**src/rtl/fsm.sv**
```systemverilog
// -----------------------------------------------------------------------------
// fsm - memory-access control state machine.
//
// Sequences one read or write access to the on-chip memory array each time the
// block is selected. The access phase lasts ACCESS_CYCLES clocks, after which
// a one-cycle completion pulse is raised. Holding sel high chains transactions
// back to back with a period of ACCESS_CYCLES+1 clocks.
//
// Parameters:
//   ACCESS_CYCLES  length of the access phase in clocks (1..16)
//
// Ports:
//   clk    in   system clock, rising-edge active
//   rst    in   synchronous active-high reset, overrides every other input
//   sel    in   memory select; 1 requests or holds a transaction
//   op     in   1 = write, 0 = read; sampled only on the start edge
//   rw     out  read/write strobe to the array (1 = write access)
//   valid  out  one-cycle pulse when a transaction completes
// -----------------------------------------------------------------------------
module fsm #(
  parameter int ACCESS_CYCLES = 2
) (
  input  logic clk,
  input  logic rst,
  input  logic sel,
  input  logic op,
  output logic rw,
  output logic valid
);

  localparam int CW = $clog2(ACCESS_CYCLES) + 1;
  localparam logic [CW-1:0] CNT_LOAD = CW'(ACCESS_CYCLES - 1);

  typedef enum logic [1:0] {
    IDLE   = 2'b00,
    ACCESS = 2'b01,
    DONE   = 2'b10
  } state_t;

  state_t          state_q, state_d;
  logic            op_q, op_d;
  logic [CW-1:0]   cnt_q, cnt_d;
  logic            rw_q, rw_d;
  logic            valid_q, valid_d;

  // Outputs are registered and computed from the next state, so they follow
  // the state register exactly and never see sel/op combinationally.
  always_comb begin
    state_d = state_q;
    op_d    = op_q;
    cnt_d   = cnt_q;
    rw_d    = 1'b0;
    valid_d = 1'b0;

    unique case (state_q)
      IDLE: begin
        if (sel) begin
          op_d    = op;
          cnt_d   = CNT_LOAD;
          state_d = ACCESS;
          rw_d    = op;
        end
      end

      ACCESS: begin
        if (!sel) begin
          // Abort: drop straight back to idle, no completion pulse.
          state_d = IDLE;
        end else if (cnt_q == '0) begin
          state_d = DONE;
          rw_d    = op_q;
          valid_d = 1'b1;
        end else begin
          cnt_d = cnt_q - 1'b1;
          rw_d  = op_q;
        end
      end

      DONE: begin
        if (sel) begin
          // Back-to-back transaction; a fresh op is latched here.
          op_d    = op;
          cnt_d   = CNT_LOAD;
          state_d = ACCESS;
          rw_d    = op;
        end else begin
          state_d = IDLE;
        end
      end

      default: begin
        // Unused encoding: recover to idle with outputs low.
        state_d = IDLE;
      end
    endcase
  end

  always_ff @(posedge clk) begin
    if (rst) begin
      state_q <= IDLE;
      op_q    <= 1'b0;
      cnt_q   <= '0;
      rw_q    <= 1'b0;
      valid_q <= 1'b0;
    end else begin
      state_q <= state_d;
      op_q    <= op_d;
      cnt_q   <= cnt_d;
      rw_q    <= rw_d;
      valid_q <= valid_d;
    end
  end

  assign rw    = rw_q;
  assign valid = valid_q;

endmodule

```
**config.mk**
```make
export PLATFORM = ihp-sg13g2
export DESIGN_NAME = fsm
export DESIGN_NICKNAME = d
export VERILOG_FILES = /design/src/rtl/fsm.sv
export SDC_FILE = /design/constraint.sdc
export NUM_CORES = 1
export LEC_CHECK = 0
export ABC_AREA = 1
export BUFFER_PORTS_ARGS = -buffer_cell sg13g2_buf_2
export CORE_AREA = 20 20 83 86
export DETAILED_ROUTE_END_ITERATION = 16
export DIE_AREA = 0 0 103 106
export GPL_TIMING_DRIVEN = 0
export PLACE_DENSITY_LB_ADDON = 0.25
export SLEW_MARGIN = 20
export SYNTH_ARGS = -nofsm -noshare
export SYNTH_HDL_FRONTEND = slang
export SYNTH_SLANG_ARGS = --single-unit
```
**constraint.sdc**
```tcl
create_clock -name clk -period 0.85 [get_ports clk]
set_input_delay 0.0425 -clock clk [delete_from_list [all_inputs] [get_ports clk]]
set_output_delay 0.0425 -clock clk [all_outputs]
set_load 0.03 [all_outputs]
```
Word-level counts from Yosys, hierarchy flattened --
Index checks and enable logic that the tools add are counted.
Word-level totals: input port bits 4, output and inout port bits 2, register bits 7, logic and storage cells 35
Operators by class: reduce and logical (&&, ||, !) cells 8, $add $sub $neg 1, equality and inequality tests 7, muxes and demuxes 12, bitwise operators 2
Operator list (count):
- $mux 2 | 5
- $ne 2x2->1 const B | 3
- $pmux 2 s3 | 1
- $logic_not 2->1 | 2
- $mux 1 | 4
- $pmux 2 s2 | 1
- $reduce_and 2->1 | 2
- $reduce_and 4->1 | 1
- $ne 3x3->1 const B | 1
- $reduce_or 3->1 | 1
- $eq 2x1->1 const B | 1
- $eq 2x2->1 const B | 1
- $ne 2x1->1 const B | 1
- $not 1->1 | 2
- $pmux 1 s2 | 1
- $reduce_bool 2->1 | 1
- $reduce_or 2->1 | 1
- $sub 2x1->2 const B | 1

Depth between registers and ports, before layout --
Gate-level depths: netlist (run 1).
depth after elaboration 4, mapped depth 6, gate-level depth less buffers 6

Worst setup path after synthesis (run 1) --
OpenSTA, ideal clock, no wires.
kind register to register, start point register state_q[1], end point register cnt_q[1], arrival time 0.521 ns, clock period less this slack 0.639 ns, stages on the path, launching flop included 7, buffers on the path 0, slack 0.211 ns, setup time 0.117 ns, cell sequence dfrbpq_1 inv_4 nand3_1 nor2_2 nor2b_2 nor2b_2 nor2b_1
On the way: longest elaborated chain between the ends 4
RTL lines:
- start: declaration | RTL line 40 | state_t state_q, state_d;
- start signal: assignment | RTL line 106 | state_q <= state_d;
- $eq 2x2->1 / $logic_not 2->1 (equally long branches) | RTL line 55 | unique case (state_q)
- $reduce_or 2->1 (no source line)
- $ne 2x1->1 (no source line) / $reduce_bool 2->1 (equally long branches)
- $reduce_and 4->1 (no source line)
- end signal: assignment | RTL line 108 | cnt_q <= cnt_d;
- end: declaration | RTL line 42 | logic [CW-1:0] cnt_q, cnt_d;
Parallel ways exist; a longest one is shown, timed or not. A chain may end at the register's enable or synchronous reset.

Final worst setup path (run 1) --
start point register state_q[1], end point register cnt_q[0]
The elaborated chain is that of the path after synthesis.

==> reports/summary.txt, run 1 <==
Worst EP arrival: 0.77 ns
switching fraction of total power: 0.1703
Yosys top cell by area: dfrbpq_1
slew at the pin with the worst max-slew slack: 0.1887 ns
Synth top area share: 0.5815
outcome: finished clean
crit path cell chain: inv_4 > nand3_1 > nor2_2 > nor2b_2 > a21oi_1
tap cells: 0
Synth area leaders: dfrbpq_1, a21oi_1, inv_1
P_leak: 192.0 nW
Sum Neg Setup Slack: 0 ns
Peak VDD IR: 0.003439 V
clk buf depth: 2
number of global-route vias before repair: 263
first-pass GRT wire length: 1.504 mm
clock share of power: 0.221
share of cells above drive strength 1: 0.2549
Fmax: 1333 MHz
gr ovfl total: 0
Final Setup Violations: 0
Critical Path Max Stage Delay: 0.21 ns
GPL Wtd Cong: 0.4688
ant diodes: 0
crit end category: flop
IO Pins: 6
row count: 16
Worst setup SP type: flop
Post-Route WL: 877 um
DR WL Metal4: 14 um
maximum capacitance violations: 0
post-synth cell types: 14
DR iter-0 viols: 25
combinational power share: 0.076
required time worst endpoint: 0.87 ns
P_sw: 0.1149 mW
post-synthesis sequential area ratio: 0.5815
worst skew pair latency: 0.15 ns
Mapped Area: 589.7 um2
Vert. Die Dim: 106 um
largest net degree at the start of global routing: 7
number of port buffers: 5
die area: 0.01092 mm2
Final Hold Viols: 0
Pint: 0.5596 mW
via/cell ratio: 4.843
hold_buf cts: 0
PD cells: 948.6 mW/mm2
Tmin final: 0.7501 ns
crit path max-delay cell type: dfrbpq_1
critical path class: reg -> reg
Post-DRT Antenna Nets: 0
post-CTS sizing: 0
Starting Density: 0.1562
core area: 0.003774 mm2
final net count: 56
Root Driver: buf_2
Rel. slew slack: 0.9247
detailed-route via count: 247
RSZ-0062 raised after global routing: no
register share of total power: 0.703
# H-tree levels: 1
Gate Count Post-Synth: 36
crit-path leading delay family: simple AND/OR/NAND/NOR gates
CTS buffer count: 3
crit-path max FO: 4
Syn Area/Cell: 16.38 um2
final-report max-slew violation count: 0
gr usage total: 0.01406
initial antenna violation count: 0
die width: 103 um
Area Overhead vs Synth: 20.62%
Pre-antenna DRT Iters: 3
DRC errors left: 0
Routed WL per cell: 17.20 um
CTS clock-pin slew for the worst setup and hold paths: 0.05 ns
Tcrit/Tclk final: 0.8825
clock sink total: 7
Setup Fix Bufs, Post-CTS: 0
Metal2 WL: 474 um
clock skew: 0.003806 ns
max-fanout violation count: 0
worst hold slack: 0.06000 ns
R2R setup slack: 0.1 ns
DP HPWL: 687.4 um
Seq cells post-synth: 7
Worst Path Buf+Inv: 1
Metal3 WL: 388 um
Yosys warning count: 1
worst hold-check path type: in -> reg
CTS tree: built
## per-layer routing
metal | track usage | vias up | part of all wire
Metal1 | - | 143 | -
Metal3 | 0.02238 | 2 | 0.44
Metal5 | 0 | - | 0
Metal4 | 0 | 0 | 0.016
Metal2 | 0.03586 | 102 | 0.54
## synth_stat cells (all sizes together)
cell    count
dfrbpq      7
inv         7
nor2        6
a21oi       4
nor2b       3
o21ai       3
nor4        2
nand2       1
nand3       1
nor3        1
tiehi       1
## logic make-up after synthesis
family | synth area share
flip-flops | 0.5815
AO/OA/AOI/OAI | 0.1077
buffers and inverters | 0.07385
other | 0.01231
AND/OR/NAND/NOR | 0.2246
## worst paths after layout
check                                  end  startpoint  depth (start not counted)
worst min-delay path            state_q[0]         rst                          2
worst max-delay path              cnt_q[0]  state_q[1]                          5
worst min register to register  state_q[1]    cnt_q[1]                          1
worst max register to register    cnt_q[0]  state_q[1]                          5
## layout make-up
class                           count  area, um2
Fill cell                         278       3063
Sequential cell                     7      342.9
Multi-Input combinational cell     21      196.0
Tie cell                            7      50.80
Timing Repair Buffer                5      45.36
Inverter                            7      43.55
Clock buffer                        3      27.22
Clock inverter                      1      5.443
## stage by stage
step / power [mW] / utilization / std cells / setup slack [ns] / area, um2
3_5_place_dp: 0.5323 / 0.1798 / 47 / 0.1097 / 678.6
3_3_place_gp: 0.5321 / 0.1798 / 47 / 0.1177 / 678.6
2_1_floorplan: 0.5145 / - / 42 / 0.2111 / 633.2
4_1_cts: 0.6851 / 0.1885 / 51 / 0.08913 / 711.2
5_1_grt: 0.7104 / 0.1885 / 51 / 0.02663 / 711.2
6_report: 0.6747 / 0.1885 / 51 / 0.09990 / 711.2
## power by group through the flow
stage | Combinational (mW) | Clock [mW] | Sequential (mW)
3_3_place_gp | 0.0514 | 0 | 0.481
6_report | 0.0516 | 0.149 | 0.474
5_1_grt | 0.0595 | 0.176 | 0.475
3_5_place_dp | 0.0520 | 0 | 0.480
4_1_cts | 0.0521 | 0.159 | 0.474
2_1_floorplan | 0.0326 | 0 | 0.482
## registers in the layout, summed over array words and instances (netlist names)
| register | cells |
|---|---|
| rw | 1 |
| valid | 1 |
| op_q | 1 |
| cnt_q | 2 |
| state_q | 2 |
## cell usage in the layout, fill, tap and decap left out, drive strengths merged
master / netlist / routed
tiehi: 1 / 7
dfrbpq: 7 / 7
buf: 0 / 8
nand3: 1 / 1
nor2: 6 / 6
nor3: 1 / 1
nand2: 1 / 1
nor4: 2 / 2
nor2b: 3 / 3
inv: 7 / 8
a21oi: 4 / 4
o21ai: 3 / 3
No activity file was read; power rests on OpenSTA's default activity.
==> run 2, diff against run 1 <==
--- a/config.mk
+++ b/config.mk
@@ -5,7 +5,6 @@
 export SDC_FILE = /design/constraint.sdc
 export NUM_CORES = 1
 export LEC_CHECK = 0
-export ABC_AREA = 1
 export BUFFER_PORTS_ARGS = -buffer_cell sg13g2_buf_2
 export CORE_AREA = 20 20 83 86
 export DETAILED_ROUTE_END_ITERATION = 16
==> run 2 against run 1 <==
Die area unchanged. Hold slack lost 0.040 ns. Maximum frequency increased by 10%. Synthesized cell count is 19% lower. Synthesized area down 5.5%. Clock skew up 0.0049 ns. Worst setup slack improved by 0.068 ns. First-iteration DRC count decreased by 4.0%. Register-to-register slack gained 0.07 ns. Via count fell by 9.7%. Count of clock-buffer cells in the layout is the same. Clock power about the same. Critical endpoint is now op_q. Largest cell class unchanged.
==> reports/summary.txt, run 2 <==
mux contribution to synthesized area: 0.03258 (+0.03258)
crit-path max FO: 6 (+2)
die area: 0.01092 mm2 (unchanged)
GPL Wtd Cong: 0.4694 (+0.13%)
RSZ-0062 raised after global routing: no
number of port buffers: 5 (unchanged)
IO Pins: 6 (unchanged)
DR iter-0 viols: 24 (-4.0%)
commonest cells after routing, fill and taps aside: buf_2, dfrbpq_1, tiehi
gr ovfl total: 0 (unchanged)
Routed WL per cell: 18.89 um (+9.8%)
crit-path leading delay family: flip-flops
combinational power share: 0.058 (-0.018)
clock skew: 0.008729 ns (+0.004923 ns)
Gate Count Post-Synth: 29 (-19%)
Synth Flop Type: dfrbpq_1
Hold Path Stages: 2 (unchanged)
Area Overhead vs Synth: 21.82%
post-synth cell types: 12 (-2)
Post-DRT Antenna Nets: 0 (unchanged)
CTS tree: built
switching fraction of total power: 0.1575 (-0.01286)
worst hold start: rst
cell depth of the worst flop-to-flop path: 3 (-2)
final-report max-slew violation count: 0 (unchanged)
Tmin final: 0.6819 ns (-0.06821 ns)
initial antenna violation count: 0 (unchanged)
worst hold slack: 0.02048 ns (-0.03952 ns)
Post-Route WL: 831 um (-5.2%)
via/cell ratio: 5.068 (+4.6%)
ant diodes: 0 (unchanged)
CTS buffer count: 3 (unchanged)
Final Setup Violations: 0 (unchanged)
outcome: finished clean
register share of total power: 0.712 (+0.009)
Worst EP arrival: 0.73 ns (-0.04 ns)
Rel. slew slack: 0.9532 (+0.02841)
tap cells: 0 (unchanged)
worst skew pair latency: 0.15 ns (about the same)
hold_buf cts: 0 (unchanged)
crit path cell chain: nand2b_2 > mux2_1 > nor2b_1
Seq cells post-synth: 7 (unchanged)
clk buf depth: 2 (unchanged)
worst hold-check path type: in -> reg
Sum Neg Setup Slack: 0 ns (unchanged)
PD cells: 963.9 mW/mm2 (+1.6%)
placed insts: 40 (-15%)
gr usage total: 0.01349 (-0.0005780)
Multi-input gate area: 201.4 um2 (+2.8%)
Post-synth top cells: dfrbpq_1, nand2b_1, a21oi_1
CTS clock-pin slew for the worst setup and hold paths: 0.05 ns (about the same)
biggest regs: cnt_q x2, state_q x2
register area: 342.9 um2 (unchanged)
simple-gate share of the synthesized area: 0.2117 (-0.01287)
crit path max-delay cell type: dfrbpq_1
largest net degree at the start of global routing: 7 (unchanged)
# H-tree levels: 1 (unchanged)
critical path class: reg -> reg
clock sink total: 7 (unchanged)
R2R setup slack: 0.17 ns (+0.07 ns)
DP HPWL: 652.6 um (-5.1%)
Worst Path Buf+Inv: 0 (-1)
reg2reg start: state_q[0]
post-synthesis compound-gate area fraction: 0.1172 (+0.009512)
Mapped Area: 557.0 um2 (-5.5%)
commonest non-fill, non-tap cell in the layout: buf_2
Vert. Die Dim: 106 um (unchanged)
share of cells above drive strength 1: 0.2045 (-0.05036)
Yosys warning count: 1 (unchanged)
Setup Fix Bufs, Post-CTS: 0 (unchanged)
fill count: 283 (+1.8%)
Yosys top cell by area: dfrbpq_1
post-CTS sizing: 0 (unchanged)
Synth area leaders: dfrbpq_1, nand2b_1, a21oi_1
post-synthesis xor/xnor area fraction: 0 (unchanged)
Tcrit/Tclk final: 0.8022 (-0.08025)
core area: 0.003774 mm2 (unchanged)
slew at the pin with the worst max-slew slack: 0.1175 ns (-0.07123 ns)
Syn Area/Cell: 19.21 um2 (+17%)
top-count cell post-synth: dfrbpq_1
max-fanout violation count: 0 (unchanged)
P_sw: 0.1030 mW (-10%)
Final Hold Viols: 0 (unchanged)
crit end category: flop
WHS Endpoint: op_q
post-synthesis sequential area ratio: 0.6157 (+0.03414)
detailed-route via count: 223 (-9.7%)
Pint: 0.5509 mW (-1.5%)
DRC errors left: 0 (unchanged)
Fmax: 1467 MHz (+10%)
Final Non-Filler Cells: 44 (-14%)
Synth top area share: 0.6157 (+0.03414)
number of global-route vias before repair: 252 (-4.2%)
P_leak: 193.0 nW (+0.51%)
Reg-to-Reg End: op_q
clock share of power: 0.230 (+0.009)
Worst setup SP type: flop
required time worst endpoint: 0.90 ns (+0.03 ns)
Critical Path Max Stage Delay: 0.24 ns (+0.03 ns)
Root Driver: buf_2
largest family of logic cells by synthesized area: simple AND/OR/NAND/NOR gates
row count: 16 (unchanged)
utilization after layout: 0.1798 (-0.008654)
Pre-antenna DRT Iters: 2 (-1)
Starting Density: 0.1476 (-0.008654)
die width: 103 um (unchanged)
final net count: 49 (-13%)
Peak VDD IR: 0.002902 V (-16%)
maximum capacitance violations: 0 (unchanged)
first-pass GRT wire length: 1.375 mm (-8.6%)
[run 2: through the flow]
stage               instance area (um2)  worst slack (ns)  total power, mW
floorplan                         600.6            0.2134           0.4960
global placement                  645.9            0.1505           0.5104
detailed placement                645.9            0.1590           0.5102
CTS                               678.6            0.1610           0.6618
global route                      678.6            0.1242           0.6832
finish                            678.6            0.1681           0.6541
[run 2: cell type report]
| class | instances | share of cell area |
|---|---|---|
| Clock buffer | 3 | 0.04011 |
| Clock inverter | 1 | 0.008021 |
| Inverter | 1 | 0.008021 |
| Multi-Input combinational cell | 20 | 0.2968 |
| Sequential cell | 7 | 0.5053 |
| Tie cell | 7 | 0.07487 |
| Timing Repair Buffer | 5 | 0.06684 |
[run 2: worst register-to-register path: stages (launching register included)]
cell	delay [ns]
dfrbpq_1	0.24
nand2b_2	0.13
mux2_1	0.16
nor2b_1	0.07
[run 2: cell families (layout without fill, tap and decap cells)]
logic type,Yosys count,after routing
AO/OA/AOI/OAI,7,7
other,1,7
buffers and inverters,1,10
AND/OR/NAND/NOR,12,12
multiplexers,1,1
flip-flops,7,7
[run 2: power by group through the flow]
stage               combinational [mW]  clock [mW]  sequential, mW
floorplan                       0.0230           0           0.473
global placement                0.0381           0           0.472
detailed placement              0.0380           0           0.472
CTS                             0.0381       0.158           0.466
global route                    0.0424       0.174           0.466
finish                          0.0379       0.150           0.466
[run 2: how the worst max path moves through the flow]
stage,from,to,cells after the start
floorplan,state_q[0],op_q,3
global placement,state_q[0],op_q,3
detailed placement,state_q[0],op_q,3
CTS,state_q[0],op_q,3
global route,state_q[0],op_q,3
finish,state_q[0],op_q,3
[run 2: layer usage]
metal / GRT usage / vias to the layer above / wire [um]
Metal1: - / 128 / -
Metal2: 0.02621 / 95 / 349
Metal3: 0.02732 / 0 / 481
Metal4: 0 / 0 / 0
Metal5: 0 / - / 0
